This design was run with modified .lib files in place of the original ASAP7 PDK's. Gate delays, capacitances and power were changed (see the excerpt below), so these are not the results of the original ASAP7. The PDK's .lef, .gds and wire RC files are unchanged.

==> config.mk <==
export PLATFORM = asap7
export DESIGN_NAME = mem_port_arbiter
export DESIGN_NICKNAME = d
export VERILOG_FILES = /design/src/rtl/mem_arb_pkg.sv /design/src/rtl/mem_port_arbiter_rr_pick2.sv /design/src/rtl/mem_port_arbiter.sv
export SDC_FILE = /design/constraint.sdc
export NUM_CORES = 1
export LEC_CHECK = 0
export ABC_AREA = 1
export BUFFER_PORTS_ARGS = -buffer_cell BUFx2_ASAP7_75t_R
export CAP_MARGIN = 20
export CORE_ASPECT_RATIO = 1.5
export CORE_UTILIZATION = 25
export CORNER = TC
export DETAILED_ROUTE_END_ITERATION = 8
export GPL_TIMING_DRIVEN = 0
export PLACE_DENSITY = 0.45
export SYNTH_ARGS = -nofsm -noshare
export SYNTH_HDL_FRONTEND = slang
export SYNTH_SLANG_ARGS = --single-unit
export TC_NLDM_LIB_FILES = /design/modified/asap7sc7p5t_AO_RVT_TT_nldm_211120.lib /design/modified/asap7sc7p5t_INVBUF_RVT_TT_nldm_220122.lib /design/modified/asap7sc7p5t_OA_RVT_TT_nldm_211120.lib /design/modified/asap7sc7p5t_SIMPLE_RVT_TT_nldm_211120.lib /design/modified/asap7sc7p5t_SEQ_RVT_TT_nldm_220123.lib
==> constraint.sdc <==
# times in ps, capacitances in fF
create_clock -name clk -period 160 [get_ports clk]
set_input_delay 24 -clock clk [delete_from_list [all_inputs] [get_ports clk]]
set_output_delay 24 -clock clk [all_outputs]
set_load 3 [all_outputs]
==> src/rtl/mem_arb_pkg.sv <==
// Shared types and default widths for the main-memory port arbiter.
package mem_arb_pkg;

    typedef enum logic [1:0] {IDLE, BUSY, DONE} state_t;
    typedef enum logic {REQ_IC, REQ_DC} req_id_t;

    localparam int unsigned ADDR_W_DEF = 26;
    localparam int unsigned DATA_W_DEF = 128;

endpackage

==> src/rtl/mem_port_arbiter_rr_pick2.sv <==
// Two-way round-robin picker: on a tie the requester not granted last time wins.
module rr_pick2 (
    input  logic ic_req,
    input  logic dc_req,
    input  logic last_dc,
    output logic gnt_valid,
    output logic gnt_dc
);

    always_comb begin
        gnt_valid = ic_req | dc_req;
        gnt_dc    = dc_req & (~ic_req | ~last_dc);
    end

endmodule

==> src/rtl/mem_port_arbiter.sv <==
// Shares the single line-wide main-memory port between IC fill and DC fill/writeback,
// holding address/data for LATENCY cycles and pulsing done to the granted requester.
module mem_port_arbiter
    import mem_arb_pkg::*;
#(
    parameter int unsigned ADDR_W  = ADDR_W_DEF,
    parameter int unsigned DATA_W  = DATA_W_DEF,
    parameter int unsigned LATENCY = 5
) (
    input  logic              clk,
    input  logic              reset,
    input  logic              ic_req,
    input  logic [ADDR_W-1:0] ic_addr,
    output logic              ic_done,
    output logic [DATA_W-1:0] ic_rdata,
    input  logic              dc_req,
    input  logic              dc_we,
    input  logic [ADDR_W-1:0] dc_addr,
    input  logic [DATA_W-1:0] dc_wdata,
    output logic              dc_done,
    output logic [DATA_W-1:0] dc_rdata,
    output logic [ADDR_W-1:0] mem_raddr,
    output logic [ADDR_W-1:0] mem_waddr,
    output logic [DATA_W-1:0] mem_wdata,
    output logic              mem_we,
    input  logic [DATA_W-1:0] mem_rdata,
    output logic              busy
);

    localparam logic [3:0] CNT_INIT = 4'(LATENCY - 1);

    state_t            state_q, state_d;
    logic [3:0]        cnt_q, cnt_d;
    req_id_t           last_grant_q, last_grant_d;
    req_id_t           gnt_id_q, gnt_id_d;
    logic [ADDR_W-1:0] addr_q, addr_d;
    logic              we_q, we_d;
    logic [DATA_W-1:0] wdata_q, wdata_d;
    logic [DATA_W-1:0] ic_rdata_q, ic_rdata_d;
    logic [DATA_W-1:0] dc_rdata_q, dc_rdata_d;
    logic              ic_done_q, ic_done_d;
    logic              dc_done_q, dc_done_d;
    logic              pick_valid;
    logic              pick_dc;

    rr_pick2 u_rr_pick2 (
        .ic_req    (ic_req),
        .dc_req    (dc_req),
        .last_dc   (last_grant_q == REQ_DC),
        .gnt_valid (pick_valid),
        .gnt_dc    (pick_dc)
    );

    always_comb begin
        state_d      = state_q;
        cnt_d        = cnt_q;
        last_grant_d = last_grant_q;
        gnt_id_d     = gnt_id_q;
        addr_d       = addr_q;
        we_d         = we_q;
        wdata_d      = wdata_q;
        ic_rdata_d   = ic_rdata_q;
        dc_rdata_d   = dc_rdata_q;
        ic_done_d    = 1'b0;
        dc_done_d    = 1'b0;
        case (state_q)
            IDLE: begin
                if (pick_valid) begin
                    gnt_id_d     = pick_dc ? REQ_DC : REQ_IC;
                    last_grant_d = pick_dc ? REQ_DC : REQ_IC;
                    addr_d       = pick_dc ? dc_addr : ic_addr;
                    we_d         = pick_dc & dc_we;
                    wdata_d      = pick_dc ? dc_wdata : '0;
                    cnt_d        = CNT_INIT;
                    state_d      = BUSY;
                end
            end
            BUSY: begin
                // Final access cycle: capture read data so done lands one cycle later.
                if (cnt_q == 4'd0) begin
                    state_d = DONE;
                    if (gnt_id_q == REQ_DC) begin
                        dc_done_d = 1'b1;
                        if (!we_q) begin
                            dc_rdata_d = mem_rdata;
                        end
                    end else begin
                        ic_done_d  = 1'b1;
                        ic_rdata_d = mem_rdata;
                    end
                end else begin
                    cnt_d = cnt_q - 4'd1;
                end
            end
            DONE: begin
                state_d = IDLE;
            end
            default: begin
                state_d = IDLE;
            end
        endcase
    end

    always_ff @(posedge clk) begin
        if (reset) begin
            state_q      <= IDLE;
            cnt_q        <= '0;
            last_grant_q <= REQ_IC;
            gnt_id_q     <= REQ_IC;
            addr_q       <= '0;
            we_q         <= 1'b0;
            wdata_q      <= '0;
            ic_rdata_q   <= '0;
            dc_rdata_q   <= '0;
            ic_done_q    <= 1'b0;
            dc_done_q    <= 1'b0;
        end else begin
            state_q      <= state_d;
            cnt_q        <= cnt_d;
            last_grant_q <= last_grant_d;
            gnt_id_q     <= gnt_id_d;
            addr_q       <= addr_d;
            we_q         <= we_d;
            wdata_q      <= wdata_d;
            ic_rdata_q   <= ic_rdata_d;
            dc_rdata_q   <= dc_rdata_d;
            ic_done_q    <= ic_done_d;
            dc_done_q    <= dc_done_d;
        end
    end

    // Write strobe is gated by reset so an aborted writeback never commits.
    assign mem_we    = (state_q == BUSY) && (cnt_q == 4'd0) && we_q && !reset;
    assign mem_raddr = addr_q;
    assign mem_waddr = addr_q;
    assign mem_wdata = wdata_q;
    assign ic_done   = ic_done_q;
    assign dc_done   = dc_done_q;
    assign ic_rdata  = ic_rdata_q;
    assign dc_rdata  = dc_rdata_q;
    assign busy      = (state_q != IDLE);

endmodule

==> asap7_excerpts/config.mk <==
# Some lines of asap7/config.mk
# A value set with ?= is a default, which the design's own settings replace.
export DONT_USE_CELLS          = *x1p*_ASAP7* *xp*_ASAP7*
export DONT_USE_CELLS          += SDF* ICG*
export MIN_ROUTING_LAYER       ?= M2
export MIN_CLK_ROUTING_LAYER   ?= M4
export MAX_ROUTING_LAYER       ?= M7
==> asap7_excerpts/tech.lef <==
# Some lines of asap7/lef/asap7_tech_1x_201209.lef
LAYER M2
  TYPE ROUTING ;
  DIRECTION HORIZONTAL ;
  WIDTH 0.018 ;
  PITCH 0.045 0.036 ;
END M2
LAYER M3
  TYPE ROUTING ;
  DIRECTION VERTICAL ;
  PITCH 0.036 ;
  WIDTH 0.018 ;
END M3
LAYER M4
  TYPE ROUTING ;
  DIRECTION HORIZONTAL ;
  PITCH 0.048 ;
  WIDTH 0.024 ;
END M4
LAYER M5
  TYPE ROUTING ;
  DIRECTION VERTICAL ;
  PITCH 0.048 ;
  WIDTH 0.024 ;
END M5
LAYER M6
  TYPE ROUTING ;
  DIRECTION HORIZONTAL ;
  PITCH 0.064 ;
  WIDTH 0.032 ;
END M6
LAYER M7
  TYPE ROUTING ;
  DIRECTION VERTICAL ;
  PITCH 0.064 ;
  WIDTH 0.032 ;
  TYPE ROUTING ;
  DIRECTION VERTICAL ;
END M7
# Some lines of asap7/lef/asap7sc7p5t_28_R_1x_220121a.lef
SITE asap7sc7p5t
  CLASS CORE ;
  SIZE 0.054 BY 0.270 ;
END asap7sc7p5t
==> asap7_excerpts/setRC.tcl <==
# Some lines of asap7/setRC.tcl
# kohm/um and fF/um, for estimates until the routed wires are extracted.
set_layer_rc -layer M2 -resistance 4.62311E-02 -capacitance 1.84542E-01
set_layer_rc -layer M3 -resistance 3.63251E-02 -capacitance 1.53955E-01
set_layer_rc -layer M4 -resistance 2.03083E-02 -capacitance 1.89434E-01
set_layer_rc -layer M5 -resistance 1.93005E-02 -capacitance 1.71593E-01
set_layer_rc -layer M6 -resistance 1.18619E-02 -capacitance 1.76146E-01
set_layer_rc -layer M7 -resistance 1.25311E-02 -capacitance 1.47030E-01
set_wire_rc -signal -resistance 3.23151E-02 -capacitance 1.73323E-01
set_wire_rc -clock -resistance 5.13971E-02 -capacitance 1.44549E-01
==> asap7_excerpts/modified/cells.lib <==
/* modified .lib: these are not the original PDK's values */
/* An excerpt, not the whole library; the values are the modified ones that the flow read. It holds,
   for a selection of cell families, the type with the most instances after synthesis of run 1. It
   also covers part of the worst setup path after layout of run 1. Some of that path's arcs have
   their delay table, with only the index points near the path's slews and loads. Further tables are
   examples, with their first few index points only. All files have the units and conditions of the
   first. Other cells, attributes and tables are omitted. */
/* /design/modified/asap7sc7p5t_AO_RVT_TT_nldm_211120.lib (modified) */
library (asap7sc7p5t_AO_RVT_TT_nldm_211120) {
  delay_model : table_lookup;
  capacitive_load_unit (1,ff);
  leakage_power_unit : "1pW";
  time_unit : "1ps";
  voltage_unit : "1V";
  nom_voltage : 0.7;
  lu_table_template (delay_template_7x7_x1) {
    variable_1 : input_net_transition;
    variable_2 : total_output_net_capacitance;
  }
  power_lut_template (power_template_7x7_x1) {
    variable_1 : input_transition_time;
    variable_2 : total_output_net_capacitance;
  }
  cell (AOI21x1_ASAP7_75t_R) {
    area : 0.11664;
    leakage_power () {
      value : 76.1754;
    }
    pin (Y) {
      direction : output;
      function : "(!A1 * !B) + (!A2 * !B)";
      timing () {
        related_pin : "A2";
        timing_sense : negative_unate;
        timing_type : combinational;
        cell_rise (delay_template_7x7_x1) {
          index_1 ("5, 10");
          index_2 ("0.72, 1.44, 2.88");
          values ( \
            "6.15204, 7.8495, 11.2105", \
            "6.97482, 8.69322, 12.058" \
          );
        }
      }
      internal_power () {
        related_pin : "B";
        when : "(!A1 * !A2)";
        rise_power (power_template_7x7_x1) {
          index_1 ("5, 10");
          index_2 ("0.36, 0.72");
          values ( \
            "0.393168, 0.399286", \
            "0.384264, 0.391873" \
          );
        }
      }
    }
    pin (A1) {
      direction : input;
      capacitance : 0.901141;
    }
    pin (A2) {
      direction : input;
      capacitance : 0.780264;
    }
    pin (B) {
      direction : input;
      capacitance : 0.91884;
    }
  }
}
/* /design/modified/asap7sc7p5t_INVBUF_RVT_TT_nldm_220122.lib (modified) */
library (asap7sc7p5t_INVBUF_RVT_TT_nldm_211120) {
  lu_table_template (delay_template_7x7_x1) {
    variable_1 : input_net_transition;
    variable_2 : total_output_net_capacitance;
  }
  cell (BUFx2_ASAP7_75t_R) {
    area : 0.0729;
    leakage_power () {
      value : 109.141;
    }
    pin (Y) {
      direction : output;
      function : "A";
    }
    pin (A) {
      direction : input;
      capacitance : 0.577021;
    }
  }
  cell (BUFx3_ASAP7_75t_R) {
    area : 0.08748;
    pin (Y) {
      direction : output;
      function : "A";
      timing () {
        related_pin : "A";
        timing_sense : positive_unate;
        timing_type : combinational;
        cell_rise (delay_template_7x7_x1) {
          index_1 ("10, 20");
          index_2 ("1.44, 2.88");
          values ( \
            "9.4094, 10.7267", \
            "11.2196, 12.5238" \
          );
        }
      }
    }
    pin (A) {
      direction : input;
      capacitance : 0.679957;
    }
  }
  cell (INVx1_ASAP7_75t_R) {
    area : 0.04374;
    leakage_power () {
      value : 41.4386;
    }
    pin (Y) {
      direction : output;
      function : "!A";
    }
    pin (A) {
      direction : input;
      capacitance : 0.731515;
    }
  }
  cell (INVx2_ASAP7_75t_R) {
    area : 0.05832;
    pin (Y) {
      direction : output;
      function : "!A";
      timing () {
        related_pin : "A";
        timing_sense : negative_unate;
        timing_type : combinational;
        cell_rise (delay_template_7x7_x1) {
          index_1 ("20, 40");
          index_2 ("1.44, 2.88");
          values ( \
            "8.08161, 10.818", \
            "10.8543, 14.661" \
          );
        }
      }
    }
    pin (A) {
      direction : input;
      capacitance : 1.40752;
    }
  }
}
/* /design/modified/asap7sc7p5t_OA_RVT_TT_nldm_211120.lib (modified) */
library (asap7sc7p5t_OA_RVT_TT_nldm_211120) {
  lu_table_template (delay_template_7x7_x1) {
    variable_1 : input_net_transition;
    variable_2 : total_output_net_capacitance;
  }
  cell (OAI21x1_ASAP7_75t_R) {
    area : 0.11664;
    leakage_power () {
      value : 140.085;
    }
    pin (Y) {
      direction : output;
      function : "(!A1 * !A2) + (!B)";
      timing () {
        related_pin : "A1";
        timing_sense : negative_unate;
        timing_type : combinational;
        cell_rise (delay_template_7x7_x1) {
          index_1 ("5, 10, 20");
          index_2 ("0.72, 1.44");
          values ( \
            "8.57523, 10.9406", \
            "9.83434, 12.2234", \
            "12.446, 14.9591" \
          );
        }
      }
    }
    pin (A1) {
      direction : input;
      capacitance : 1.09015;
    }
    pin (A2) {
      direction : input;
      capacitance : 0.933447;
    }
    pin (B) {
      direction : input;
      capacitance : 1.22568;
    }
  }
}
/* /design/modified/asap7sc7p5t_SIMPLE_RVT_TT_nldm_211120.lib (modified) */
library (asap7sc7p5t_SIMPLE_RVT_TT_nldm_211120) {
  lu_table_template (delay_template_7x7_x1) {
    variable_1 : input_net_transition;
    variable_2 : total_output_net_capacitance;
  }
  power_lut_template (power_template_7x7_x1) {
    variable_1 : input_transition_time;
    variable_2 : total_output_net_capacitance;
  }
  cell (AND3x1_ASAP7_75t_R) {
    area : 0.08748;
    leakage_power () {
      value : 65.494;
    }
    pin (Y) {
      direction : output;
      function : "(A * B * C)";
    }
    pin (A) {
      direction : input;
      capacitance : 0.483599;
    }
    pin (B) {
      direction : input;
      capacitance : 0.453472;
    }
    pin (C) {
      direction : input;
      capacitance : 0.452878;
    }
  }
  cell (AND3x4_ASAP7_75t_R) {
    area : 0.20412;
    pin (Y) {
      direction : output;
      function : "(A * B * C)";
      timing () {
        related_pin : "B";
        timing_sense : positive_unate;
        timing_type : combinational;
        cell_rise (delay_template_7x7_x1) {
          index_1 ("5, 10");
          index_2 ("5.76, 11.52");
          values ( \
            "15.3588, 18.7965", \
            "16.0643, 19.5024" \
          );
        }
      }
    }
    pin (A) {
      direction : input;
      capacitance : 0.815827;
    }
    pin (B) {
      direction : input;
      capacitance : 0.781331;
    }
    pin (C) {
      direction : input;
      capacitance : 0.807529;
    }
  }
  cell (NAND2x1_ASAP7_75t_R) {
    area : 0.08748;
    leakage_power () {
      value : 73.9008;
    }
    pin (Y) {
      direction : output;
      function : "(!A) + (!B)";
      internal_power () {
        related_pin : "B";
        rise_power (power_template_7x7_x1) {
          index_1 ("5, 10");
          index_2 ("0.72, 1.44, 2.88");
          values ( \
            "0.319927, 0.332653, 0.342961", \
            "0.307341, 0.317312, 0.328845" \
          );
        }
      }
    }
    pin (A) {
      direction : input;
      capacitance : 1.0595;
    }
    pin (B) {
      direction : input;
      capacitance : 1.05965;
    }
  }
  cell (NAND2x2_ASAP7_75t_R) {
    area : 0.1458;
    pin (Y) {
      direction : output;
      function : "(!A) + (!B)";
      timing () {
        related_pin : "B";
        timing_sense : negative_unate;
        timing_type : combinational;
        cell_fall (delay_template_7x7_x1) {
          index_1 ("5, 10, 20");
          index_2 ("2.88, 5.76, 11.52");
          values ( \
            "5.29094, 7.7988, 12.7657", \
            "6.28152, 8.80926, 13.7762", \
            "7.96476, 10.7287, 15.6484" \
          );
        }
      }
    }
    pin (A) {
      direction : input;
      capacitance : 2.05659;
    }
    pin (B) {
      direction : input;
      capacitance : 2.18229;
    }
  }
  cell (NOR2x1_ASAP7_75t_R) {
    area : 0.08748;
    leakage_power () {
      value : 54.1614;
    }
    pin (Y) {
      direction : output;
      function : "(!A * !B)";
      timing () {
        related_pin : "A";
        timing_sense : negative_unate;
        timing_type : combinational;
        cell_rise (delay_template_7x7_x1) {
          index_1 ("5, 10");
          index_2 ("0.72, 1.44");
          values ( \
            "5.03291, 6.55435", \
            "5.84828, 7.38173" \
          );
        }
      }
    }
    pin (A) {
      direction : input;
      capacitance : 1.17159;
    }
    pin (B) {
      direction : input;
      capacitance : 1.1901;
    }
  }
  cell (XOR2x2_ASAP7_75t_R) {
    area : 0.16038;
    leakage_power () {
      value : 244.081;
    }
    pin (Y) {
      direction : output;
      function : "(A * !B) + (!A * B)";
      timing () {
        related_pin : "A";
        timing_sense : positive_unate;
        timing_type : combinational;
        when : "!B";
        cell_rise (delay_template_7x7_x1) {
          index_1 ("5, 10");
          index_2 ("1.44, 2.88");
          values ( \
            "13.4384, 15.7175", \
            "14.1422, 16.4197" \
          );
        }
      }
    }
    pin (A) {
      direction : input;
      capacitance : 0.718253;
    }
    pin (B) {
      direction : input;
      capacitance : 0.758184;
    }
  }
}
/* /design/modified/asap7sc7p5t_SEQ_RVT_TT_nldm_220123.lib (modified) */
library (asap7sc7p5t_SEQ_RVT_TT_nldm_220123) {
  lu_table_template (delay_template_7x7) {
    variable_1 : input_net_transition;
    variable_2 : total_output_net_capacitance;
  }
  power_lut_template (passive_power_template_7x1) {
    variable_1 : input_transition_time;
  }
  cell (DFFHQNx1_ASAP7_75t_R) {
    area : 0.2916;
    leakage_power () {
      value : 284.874;
    }
    pin (QN) {
      direction : output;
      function : "IQN";
      timing () {
        related_pin : "CLK";
        timing_sense : non_unate;
        timing_type : rising_edge;
        cell_fall (delay_template_7x7) {
          index_1 ("5, 10, 20");
          index_2 ("1.44, 2.88");
          values ( \
            "47.5914, 55.4082", \
            "49.2245, 57.0421", \
            "52.301, 60.117" \
          );
        }
      }
    }
    pin (CLK) {
      direction : input;
      capacitance : 0.555441;
      internal_power () {
        when : "(!D * !QN)";
        fall_power (passive_power_template_7x1) {
          index_1 ("5, 10, 20");
          values ( \
            "0.751726, 0.747231, 0.739503" \
          );
        }
      }
    }
    pin (D) {
      direction : input;
      capacitance : 0.653822;
    }
    ff (IQN,IQNN) {
      clocked_on : "CLK";
      next_state : "!D";
    }
  }
}
Results with the modified .lib:
### After elaboration in Yosys (flattened, before gate mapping)

Index checks and enable logic that the tools add are counted.

* $add $sub $neg: 1
* multipliers: 0
* div/mod/pow operators: 0
* $lt $le $gt $ge: 0
* equal/unequal tests: 4
* shift operators: 0
* mux-type cells: 11
* bitwise logic cells: 9
* reductions and logical operators: 14

Operator list (count)
* two-way mux 128 bit: 1
* two-way mux 26 bit: 1
* two-way mux 4 bit: 2
* case mux 4 bit (2 select lines): 1
* != test 2 bit, second input constant: 3
* AND reduction 3 bit: 2
* NOT 1 bit: 5
* logical NOT 4 bit: 1
* two-way mux 2 bit: 2
* case mux 2 bit (2 select lines): 1
* AND reduction 2 bit: 2
* AND reduction 4 bit: 1
* nonzero test 2 bit: 2
* subtractor 4 x 1 -> 4 bit, second input constant: 1
* logical AND 1 bit: 3
* two-way mux 1 bit: 3
* OR reduction 3 bit: 1
* AND 1 bit: 2
* == test 2 x 1 -> 1 bit, second input constant: 1
* logical NOT 2 bit: 1
* bitwise OR 1 bit: 2
* logical NOT 1 bit: 1

* register bits after elaboration: 420
* latch bits: 0
* memory bits (writable): 0
* bits in read-only memories: 0
* bits of input ports: 313
* output and inout port bits: 440
* word-level logic and storage cells: 49
* memories kept: 0

### Longest topological paths before layout

Gate-level depths: netlist of run 1.

* depth after elaboration: 4
* mapped depth: 10
* depth with buffers taken out: 6

### Cells and area by module

A second synthesis of run 1 with hierarchy kept.

* cell total of the unflattened synthesis: 2365
* area, all modules: 324.259 µm²

Modules (own cells, without submodules)
* mem_port_arbiter: times used 1, cells an instance 2361, area each 323.938 µm², sequential area each 122.472 µm²
* rr_pick2: times used 1, cells an instance 4, area each 0.321 µm², sequential area each 0.000 µm²

### Worst setup path after synthesis of run 1

Ideal clock, no wire load.

* kind: register -> register
* start: register state_q[1]
* end: register wdata_q[10] (netlist: mem_wdata[10])
* library setup time: 17.9 ps
* arrival: 143.2 ps
* data required time: 142.1 ps
* setup slack: -1.1 ps
* cell stages (with the launch flop): 8
* path buffers: 2
* clock period less this slack: 161.1 ps
* cells stage by stage: DFFHQNx1 > NAND2x1 > NOR2x1 > INVx1 > BUFx6f > BUFx3 > NAND2x1 > AOI21x1

* word-level cells in the longest chain between the ends: 2

RTL lines
* from (decl): line mem_port_arbiter.sv:32 `state_t state_q, state_d;`
* from (signal assigned): line mem_port_arbiter.sv:118 `state_q <= state_d;`
* logical NOT 2 bit: line mem_port_arbiter.sv:66 `case (state_q)`
* AND reduction 2 bit (no source line)
* to (signal assigned): line mem_port_arbiter.sv:124 `wdata_q <= wdata_d;`
* to (decl): line mem_port_arbiter.sv:38 `logic [DATA_W-1:0] wdata_q, wdata_d;`

Every way passes these cells.
A chain may end at the register's enable or synchronous reset.

### Worst setup path after layout of run 1

* start: register state_q[0]
* end: register ic_rdata_q[116] (netlist: ic_rdata[116])

* word-level cells in the longest chain between the ends: 2

RTL lines
* == test 2 x 1 -> 1 bit: line mem_port_arbiter.sv:66
* AND reduction 3 bit (no source line)
* to (signal assigned): line mem_port_arbiter.sv:125 `ic_rdata_q <= ic_rdata_d;`
* to (decl): line mem_port_arbiter.sv:39 `logic [DATA_W-1:0] ic_rdata_q, ic_rdata_d;`

Every way passes these cells.

### Use of the excerpt's cells after synthesis of run 1

Instances and area
* NAND2x1: count 545, total area 47.677 µm²
* AOI21x1: count 443, total area 51.672 µm²
* DFFHQNx1: count 420, total area 122.472 µm²
* INVx1: count 420, total area 18.371 µm²
* BUFx2: count 163, total area 11.883 µm²
* BUFx3: count 11, total area 0.962 µm²
* NOR2x1: count 9, total area 0.787 µm²
* AND3x1: count 6, total area 0.525 µm²
* INVx2: count 4, total area 0.233 µm²
* XOR2x2: count 2, total area 0.321 µm²
* OAI21x1: count 2, total area 0.233 µm²
* NAND2x2: count 1, total area 0.146 µm²
* other types (8): count 339, total area 70.188 µm²
* total: count 2365, total area 325.469 µm²

### Cell delays on the worst setup path of the routed design of run 1

Loads are pin plus wire capacitance. Wire resistance can move a delay away from a plain table lookup.

* kind: register -> register
* clock arrival at the launching flip-flop: 47.3 ps

Arcs
* DFFHQNx1: arc CLK -> QN, edge in and out rise -> fall, wire delay to the input 0.0 ps, slew at the input 10.4 ps, fanout 2, load capacitance 2.18 fF, arc delay 53.3 ps, output arrival 100.6 ps
* INVx2: arc A -> Y, edge in and out fall -> rise, wire delay to the input 0.1 ps, slew at the input 28.9 ps, fanout 1, load capacitance 2.20 fF, arc delay 11.0 ps, output arrival 111.8 ps
* NAND2x2: arc B -> Y, edge in and out rise -> fall, wire delay to the input 0.1 ps, slew at the input 12.6 ps, fanout 3, load capacitance 3.56 fF, arc delay 7.2 ps, output arrival 119.0 ps
* BUFx6f: arc A -> Y, edge in and out fall -> fall, wire delay to the input 0.4 ps, slew at the input 9.6 ps, fanout 1, load capacitance 4.33 fF, arc delay 10.1 ps, output arrival 129.5 ps
* INVx6: arc A -> Y, edge in and out fall -> rise, wire delay to the input 0.4 ps, slew at the input 5.8 ps, fanout 4, load capacitance 5.23 fF, arc delay 5.3 ps, output arrival 135.2 ps
* BUFx6f: arc A -> Y, edge in and out rise -> rise, wire delay to the input 0.7 ps, slew at the input 7.8 ps, fanout 1, load capacitance 1.04 fF, arc delay 7.8 ps, output arrival 143.7 ps
* AND3x4: arc B -> Y, edge in and out rise -> rise, wire delay to the input 0.1 ps, slew at the input 3.3 ps, fanout 3, load capacitance 7.96 fF, arc delay 15.7 ps, output arrival 159.5 ps
* BUFx3: arc A -> Y, edge in and out rise -> rise, wire delay to the input 0.7 ps, slew at the input 13.9 ps, fanout 1, load capacitance 1.43 fF, arc delay 10.1 ps, output arrival 170.3 ps
* BUFx6f: arc A -> Y, edge in and out rise -> rise, wire delay to the input 0.1 ps, slew at the input 4.9 ps, fanout 1, load capacitance 2.78 fF, arc delay 7.9 ps, output arrival 178.3 ps
* BUFx12f: arc A -> Y, edge in and out rise -> rise, wire delay to the input 0.3 ps, slew at the input 4.8 ps, fanout 6, load capacitance 14.84 fF, arc delay 9.8 ps, output arrival 188.4 ps
* BUFx12f: arc A -> Y, edge in and out rise -> rise, wire delay to the input 1.2 ps, slew at the input 10.4 ps, fanout 5, load capacitance 13.11 fF, arc delay 9.9 ps, output arrival 199.6 ps
* NAND2x1: arc B -> Y, edge in and out rise -> fall, wire delay to the input 3.3 ps, slew at the input 13.6 ps, fanout 1, load capacitance 0.84 fF, arc delay 5.5 ps, output arrival 208.4 ps
* AOI21x1: arc A2 -> Y, edge in and out fall -> rise, wire delay to the input 0.1 ps, slew at the input 6.1 ps, fanout 1, load capacitance 0.80 fF, arc delay 6.5 ps, output arrival 215.0 ps

* arrival: 215.1 ps
* data required time: 193.6 ps
* setup slack: -21.5 ps

Results with the modified .lib:
==> out/results.tsv, run 1 <==
metric	value	unit
worst hold slack after final layout	0.925	ps
cell area after placement	392	sq um
final design utilization	40.9	%
most frequent cells after synthesis	NAND2x1 (545), AOI21x1 (443), DFFHQNx1 (420), INVx1 (420), AO31x2 (256)	
final hold violations	0	
critical path buffer and inverter count	8	
Clk pin slew, worst setup/hold paths	13	ps
iteration-0 DRC count of the detailed router	265	
Tmin final	181	ps
critical path peak fanout	6	
leakage power figure	462	nW
final standard cell count with taps included and fillers excluded	4730	
highest-delay cell along the critical path	DFFHQNx1	
Seq cells post-synth	420	
fmax	5.51	GHz
layout filler cell count	6293	
IR drop worst, VDD	12500	uV
Switching Power	3.78	mW
Final Cell Area	529	sq um
number of vias in the routed layout	28600	
drt drc	0	
power per cell area	25900	mW/mm^2
share of power burned in the clock network	27.5	%
global route overflow	0	
starting utilization of the core area	25.1	%
number of max-slew violations in the final report	0	
drt total wl	11900	um
total power of the final layout	13.7	mW
global placer's final weighted congestion	0.580	
cell breakdown of the critical path	INVx2, NAND2x2, BUFx6f, INVx6, BUFx6f, AND3x4, BUFx3, BUFx6f, BUFx12f, BUFx12f, NAND2x1, AOI21x1	
die span in y	46.2	um
setup violation total in the final timing report	327	
HPWL Detailed	8430	um
startpoint kind of the worst setup timing path	flip-flop	
delay of the slowest cell on the worst path	53	ps
Ys Warns	1	
max-capacitance violation count	0	
critical path data required time	194	ps
startpoint-to-endpoint class of the critical path	flip-flop to flip-flop	
Tcrit/Tclk final	113	%
setup TNS	-3677	ps
pin count of the biggest net entering global routing	24	
WL/cell	2.52	um
clock sink total	420	
top_reg_cell synth	DFFHQNx1	
cell types occupying the most area after synthesis	DFFHQNx1 (38%), AO31x2 (18%), AOI21x1 (16%)	
area of combinational cells with multiple inputs	177	sq um
cell class contributing the biggest share of worst-path delay	buffers and inverters	
detailed-route vias per instance	6.04	
overall die area	0.00145	sq mm
DRT Pass-1 Iters	4	
worst clock skew	4.92	ps
cell occurring most often along the worst timing path	BUFx6f	
boundary pin count	753	
TritonCTS clock tree	built	
part of the total power dissipated in sequential elements	34.5	%
Mapped Avg Cell Area	0.138	sq um
unrepaired setup endpoints after global routing	true	
violated checks	setup timing	
insertion delay to the later sink of the worst-skew pair	48	ps
Worst setup EP type	flip-flop	
relative max-transition margin	82.3	%
number of buffers inserted by port buffering	751	
global router's overall resource usage	9.45	%
antenna fix cells	0	
cell-internal power	9.92	mW
share of synthesized area occupied by flip-flops and latches	37.6	%
floorplan core area	0.00130	sq mm
Max Buffers Root-to-Sink	3	
cell taking the most area after synthesis	DFFHQNx1	
crit path DAT	215	ps
via count of the first global-routing pass	27000	
Syn-to-layout area delta	62.6	%
smallest setup slack after layout	-21.5	ps
count of nets after finishing	4617	
Mapped Area	325	sq um
class of the most critical hold timing path	input pin to flip-flop	
run status	finished with violations	
Storage cell area	122	sq um
proportion of power drawn by combinational gates	38.0	%
number of H-tree levels	1	
Worst-Margin Slew	56.7	ps
Synth Instances	2365	
switching share of power	27.6	%
ratio of cells with drive above 1 in the final layout	61.8	%
number of core rows	163	
area share of the largest cell type after synthesis	37.6	%
clock buffers created by TritonCTS	25	
total nets after synthesis	2678	
Root Buffer	BUFx16f	
global-route wire length before repair	16800	um
Worst Setup Slack post-DPL	-32.8	ps
async set or reset register ratio after synthesis	0	%
dominant cell by count in the synthesized netlist	NAND2x1	
Antenna Nets Post-Route	0	
number of distinct library cell variants in the gate-level netlist after synthesis	20	
die width	31.5	um
Cells after DPL	3524	
-- routing by layer --
layer	global-route usage [%]	up-vias	wire, um
M1	-	11300	-
M2	22.2	15500	4980
M3	18.1	1358	5450
M4	3.62	364	1080
M5	2.30	2	424
M6	0	2	0
M7	0	-	0
-- cell type report --
class                   instances  share of cell area [%]
flip-flops and latches        420                    23.1
well taps                     408                    2.25
multi-input cells            1297                    33.5
inverters                     424                    3.54
clock buffers                  32                    2.12
plain buffers                 208                    5.06
repair buffers               1928                    30.1
clock inverters                13                   0.328
-- worst min-delay path, cell delays in order --
cell and delay [ps]:
BUFx2 8, BUFx2 9, BUFx2 9, NAND2x1 6
AOI21x1 5
-- path summary, 6_finish.rpt --
kind         slack, ps                    endpoint  depth (start not counted)               startpoint
min reg2reg         50       cnt_q[2]$_SDFFE_PP0P_                          2    cnt_q[2]$_SDFFE_PP0P_
max                -21  ic_rdata[116]$_SDFFE_PP0P_                         12  state_q[0]$_SDFFE_PP0P_
max reg2reg        -21  ic_rdata[116]$_SDFFE_PP0P_                         12  state_q[0]$_SDFFE_PP0P_
min                0.9  mem_wdata[69]$_SDFFE_PP0P_                          5             dc_wdata[69]
-- registers in the layout, summed over array words and instances (netlist names) --
name / count
gnt_id_q: 1
mem_wdata: 128
dc_rdata: 128
we_q: 1
mem_raddr: 26
ic_done: 1
state_q: 2
dc_done: 1
cnt_q: 4
ic_rdata: 128
-- power groups by stage --
stage / clock, mW / sequential (mW) / combinational (mW)
after floorplan: 0 / 4.82 / 2.35
after global placement: 0 / 4.84 / 3.34
after detailed placement: 0 / 4.84 / 3.34
after CTS: 3.82 / 4.74 / 4.84
after global routing: 3.91 / 4.73 / 5.40
final: 3.76 / 4.73 / 5.21
-- cell families (layout without fill, tap and decap cells) --
kind of cell,after synthesis,count (layout),share of synthesized area (%)
compound gates,729,729,35.0
flops,420,420,37.6
simple gates,566,566,15.2
buf+inv,648,2605,12.0
xor+xnor,2,2,0.0986
-- cells in the final DEF (no fill, tap or decap), types with 2 or more instances in the layout --
cell / n
BUFx16f: 4
AND3x1: 4
BUFx3: 257
INVx4: 3
BUFx4f: 16
OAI21x1: 2
AO31x2: 256
AND3x4: 2
BUFx6f: 69
BUFx24: 22
AO21x1: 28
BUFx12f: 109
INVx3: 3
XOR2x2: 2
BUFx2: 1690
INVx1: 419
AOI21x1: 443
NAND2x1: 326
INVx2: 7
CKINVDCx6p67: 2
NAND2x2: 220
DFFHQNx1: 420
NOR2x1: 8
AND2x2: 4
-- what timing repair did --
item                                    4_1_cts  5_1_grt
endpoints found under the setup margin      565      462
resized for setup                           624      198
gates cloned                                 43        9
pin swaps                                   107      121
endpoints found under the hold margin       413      136
setup buffers                               141       41
hold buffers                                750      212
No activity file was read; power rests on OpenSTA's default activity.
==> run 2: changes to the inputs <==
Settings changed: CORE_MARGIN set to 2, CTS_CLUSTER_DIAMETER set to 40.
Results with the modified .lib:
==> out/results.tsv, run 2 (synthesis gave the netlist of run 1 again) <==
metric	value	unit
starting utilization of the core area	25.2	%
insertion delay to the later sink of the worst-skew pair	50	ps
max-capacitance violation count	0	
proportion of power drawn by combinational gates	40.4	%
antenna fix cells	0	
critical path data required time	192	ps
crit path DAT	218	ps
Root Buffer	BUFx16f	
launching element of the worst setup path	state_q[0]$_SDFFE_PP0P_	
Max Buffers Root-to-Sink	3	
floorplan core area	0.00129	sq mm
area of combinational cells with multiple inputs	176	sq um
overall die area	0.00161	sq mm
number of core rows	163	
die width	33.5	um
TritonCTS clock tree	built	
leakage power figure	454	nW
Worst-Margin Slew	51.1	ps
pin count of the biggest net entering global routing	22	
boundary pin count	753	
detailed-route vias per instance	6.06	
die span in y	48.2	um
final design utilization	40.9	%
clock buffers created by TritonCTS	25	
Clk pin slew, worst setup/hold paths	13	ps
setup violation total in the final timing report	393	
number of max-slew violations in the final report	0	
violated checks	setup timing	
number of vias in the routed layout	28600	
switching share of power	26.8	%
class of the most critical hold timing path	input pin to flip-flop	
relative max-transition margin	84.0	%
power per cell area	27000	mW/mm^2
most common cell after layout, fill and taps aside	BUFx2	
Worst setup EP type	flip-flop	
worst hold slack after final layout	3.20	ps
count of cells along the worst hold path	5	
count of nets after finishing	4604	
WL/cell	2.69	um
global router's overall resource usage	8.84	%
global placer's final weighted congestion	0.583	
smallest setup slack after layout	-26.0	ps
HPWL Detailed	9260	um
Tmin final	186	ps
layout filler cell count	6261	
FF-to-FF path depth	12	
global-route wire length before repair	17300	um
Antenna Nets Post-Route	0	
share of power burned in the clock network	26.4	%
worst clock skew	7.77	ps
most frequent cells in the layout	BUFx2 (1842), AOI21x1 (443), DFFHQNx1 (420), INVx1 (419), NAND2x1 (354)	
Switching Power	3.84	mW
unrepaired setup endpoints after global routing	true	
DRT Pass-1 Iters	5	
critical path peak fanout	8	
part of the total power dissipated in sequential elements	33.2	%
Tcrit/Tclk final	116	%
run status	finished with violations	
global route overflow	0	
ratio of cells with drive above 1 in the final layout	61.0	%
fmax	5.38	GHz
startpoint-to-endpoint class of the critical path	flip-flop to flip-flop	
drt total wl	12700	um
IR drop worst, VDD	14100	uV
drt drc	0	
iteration-0 DRC count of the detailed router	209	
clock sink total	420	
startpoint of the worst hold path	mem_rdata[98]	
number of buffers inserted by port buffering	751	
Storage cell area	122	sq um
launch instance of the worst register-to-register path	state_q[0]$_SDFFE_PP0P_	
Syn-to-layout area delta	62.4	%
final hold violations	0	
startpoint kind of the worst setup timing path	flip-flop	
number of H-tree levels	1	
via count of the first global-routing pass	26300	
cell-internal power	10.5	mW
## run 2: cell count changes in the layout (fill, tap and decap cells not counted), moves of 2 or more
cell / previous run / this run
BUFx2: 1690 / 1842
BUFx4f: 16 / 25
INVx2: 7 / 5
BUFx6f: 69 / 76
CKINVDCx6p67: 2 / 0
NAND2x1: 326 / 354
INVx4: 3 / 1
BUFx12f: 109 / 133
BUFx3: 257 / 56
NAND2x2: 220 / 192
## run 2: final timing paths
kind / slack, ps / to
setup reg to reg: -26 / ic_rdata[80]$_SDFFE_PP0P_
hold / removal: 3 / dc_rdata[98]$_SDFFE_PP0P_
setup / recovery: -26 / ic_rdata[80]$_SDFFE_PP0P_
hold reg to reg: 50 / mem_raddr[19]$_SDFFE_PP0P_
## run 2: final cells by class
class,instances,share of cell area [%]
multi-input cells,1297,33.2
repair buffers,1914,30.0
flip-flops and latches,420,23.2
plain buffers,209,5.47
inverters,424,3.54
well taps,408,2.25
clock buffers,35,2.20
clock inverters,7,0.199
## run 2: per-stage QoR
stage | std cells | worst slack (ps) | power (mW) | TNS [ps] | instance area, sq um
2_1_floorplan | 2365 | -0.457 | 7.17 | -50.4 | 325
3_3_place_gp | 3524 | -31.4 | 8.18 | -8628 | 392
3_5_place_dp | 3524 | -32.8 | 8.18 | -8889 | 392
4_1_cts | 4423 | -29.7 | 13.9 | -5864 | 496
5_1_grt | 4714 | -33.7 | 14.6 | -8392 | 528
6_report | 4714 | -26.0 | 14.3 | -4587 | 528
## run 2: worst max-delay path, cell delays in order (launching register included)
cell,delay (ps)
DFFHQNx1,53
INVx2,11
NAND2x2,6
BUFx6f,10
INVx6,6
BUFx6f,8
BUFx6f,7
AND3x4,13
BUFx12f,9
BUFx12f,12
BUFx12f,8
NAND2x2,5
AOI21x1,6
## run 2: timing repair
item,CTS,global route
endpoints found under the hold margin,414,170
resized for setup,507,254
hold buffers,738,245
cloned,49,10
endpoints found under the setup margin,597,500
pin swaps,96,146
setup buffers,73,67
## run 2: power by group through the flow
stage                     combinational [mW]  clock (mW)  sequential [mW]
after floorplan                         2.35           0             4.82
after global placement                  3.34           0             4.84
after detailed placement                3.34           0             4.84
after CTS                               5.31        3.82             4.75
after global routing                    5.96        3.91             4.73
final                                   5.78        3.77             4.74
## run 2: metal layers
metal	routed length (um)	up-vias	track usage [%]
M7	0	-	0
M6	0	0	0
M5	547	2	2.20
M4	1450	361	4.52
M3	5650	1502	17.0
M2	5020	15400	19.6
M1	-	11300	-
==> run 3: changes to the inputs <==
Settings changed: CORE_UTILIZATION 25 to 48, PLACE_DENSITY 0.45 to 0.75, SETUP_SLACK_MARGIN set to 30.0.
Results with the modified .lib:
==> out/results.tsv, run 3 (synthesis gave the netlist of run 1 again) <==
metric	value	unit
critical path peak fanout	7	
iteration-0 DRC count of the detailed router	484	
leakage power figure	467	nW
Cells after DPL	3350	
global placer's final weighted congestion	0.603	
violated checks	setup timing	
Worst-Margin Slew	47.3	ps
startpoint kind of the worst setup timing path	flip-flop	
Worst setup EP type	flip-flop	
final standard cell count with taps included and fillers excluded	4501	
M3 WL post-DR	7160	um
most common cell after layout, fill and taps aside	BUFx2	
cell area after placement	390	sq um
final design utilization	79.0	%
starting utilization of the core area	48.7	%
clock sink total	420	
setup violation total in the final timing report	474	
antenna fix cells	0	
number of vias in the routed layout	32300	
area of combinational cells with multiple inputs	185	sq um
Max Buffers Root-to-Sink	3	
max-capacitance violation count	0	
number of H-tree levels	1	
DRT Pass-1 Iters	4	
Clk pin slew, worst setup/hold paths	14	ps
relative max-transition margin	85.2	%
Root Buffer	BUFx8	
global route overflow	0	
M2 Wirelength	4000	um
M3 capacity usage during global routing	31.5	%
floorplan core area	669	sq um
die span in y	35.9	um
clock buffers created by TritonCTS	22	
global-route wire length before repair	17300	um
startpoint-to-endpoint class of the critical path	flip-flop to flip-flop	
global routing's busiest layer	M3	
worst hold slack after final layout	2.41	ps
total power of the final layout	13.3	mW
fmax	5.42	GHz
Storage cell area	122	sq um
crit path DAT	221	ps
Final Cell Area	529	sq um
DR WL M4	2210	um
worst clock skew	7.19	ps
die width	25.3	um
pin count of the biggest net entering global routing	26	
final hold violations	0	
drt drc	0	
GRT M4 Usage	8.59	%
insertion delay to the later sink of the worst-skew pair	52	ps
critical path data required time	197	ps
overall die area	907	sq um
GR M2 Demand/Resource	28.9	%
class of the most critical hold timing path	input pin to flip-flop	
layout filler cell count	1865	
IR drop worst, VDD	26800	uV
global router's overall resource usage	15.2	%
drt total wl	14300	um
run status	finished with violations	
via count of the first global-routing pass	27800	
Worst Setup Slack post-DPL	-18.1	ps
Tcrit/Tclk final	115	%
number of core rows	117	
unrepaired setup endpoints after global routing	true	
most frequent cells in the layout	BUFx2 (1629), AOI21x1 (443), DFFHQNx1 (420), INVx1 (418), NAND2x2 (357)	
TritonCTS clock tree	built	
Tmin final	184	ps
power per cell area	25100	mW/mm^2
count of nets after finishing	4566	
boundary pin count	753	
Syn-to-layout area delta	62.4	%
setup TNS	-5002	ps
Antenna Nets Post-Route	0	
ratio of cells with drive above 1 in the final layout	64.6	%
number of buffers inserted by port buffering	751	
HPWL Detailed	8260	um
detailed-route vias per instance	7.18	
smallest setup slack after layout	-24.4	ps
WL/cell	3.18	um
number of max-slew violations in the final report	0	
[run 3: final timing paths]
check	from	to	cells after the start	slack, ps
worst min register to register	cnt_q[2]$_SDFFE_PP0P_	cnt_q[2]$_SDFFE_PP0P_	2	51
worst max-delay path	state_q[0]$_SDFFE_PP0P_	dc_rdata[41]$_SDFFE_PP0P_	11	-24
worst max register to register	state_q[0]$_SDFFE_PP0P_	dc_rdata[41]$_SDFFE_PP0P_	11	-24
worst min-delay path	dc_wdata[118]	mem_wdata[118]$_SDFFE_PP0P_	5	2
[run 3: final cells by class]
type	count	share of cell area [%]
buffer	224	6.11
clock buffer	30	1.44
clock inverter	8	0.152
inverter	424	3.54
multi-input combinational	1297	35.0
sequential	420	23.2
tap	234	1.29
timing repair buffer	1864	29.3
[run 3: what timing repair did]
action,CTS,global route
hold endpoints to repair,414,167
setup buffers,52,76
cloned,50,15
endpoints found under the setup margin,858,858
gates resized for setup,602,303
hold buffers,700,220
pin swaps,226,90
[run 3: worst max-delay path: stages (launching register included)]
cell and delay [ps]:
DFFHQNx1 55, INVx2 10, NAND2x2 8, BUFx3 9
BUFx6f 9, INVx6 5, BUFx6f 10, BUFx12f 9
BUFx12f 10, BUFx12f 13, AO31x2 11, AOI21x1 8
[run 3: where the power goes]
| part | total (mW) | internal, mW | switching (mW) |
|---|---|---|---|
| registers | 4.75 | 4.60 | 0.144 |
| clock network | 2.78 | 1.51 | 1.27 |
| logic | 5.73 | 3.17 | 2.56 |
| total | 13.3 | 9.29 | 3.97 |
[run 3: per-layer routing]
| metal | up-vias | share of wire (%) |
|---|---|---|
| M1 | 11200 | - |
| M2 | 17200 | 28 |
| M3 | 3244 | 50 |
| M4 | 617 | 15 |
| M5 | 20 | 6.2 |
| M6 | 18 | 0.18 |
| M7 | - | 0.24 |
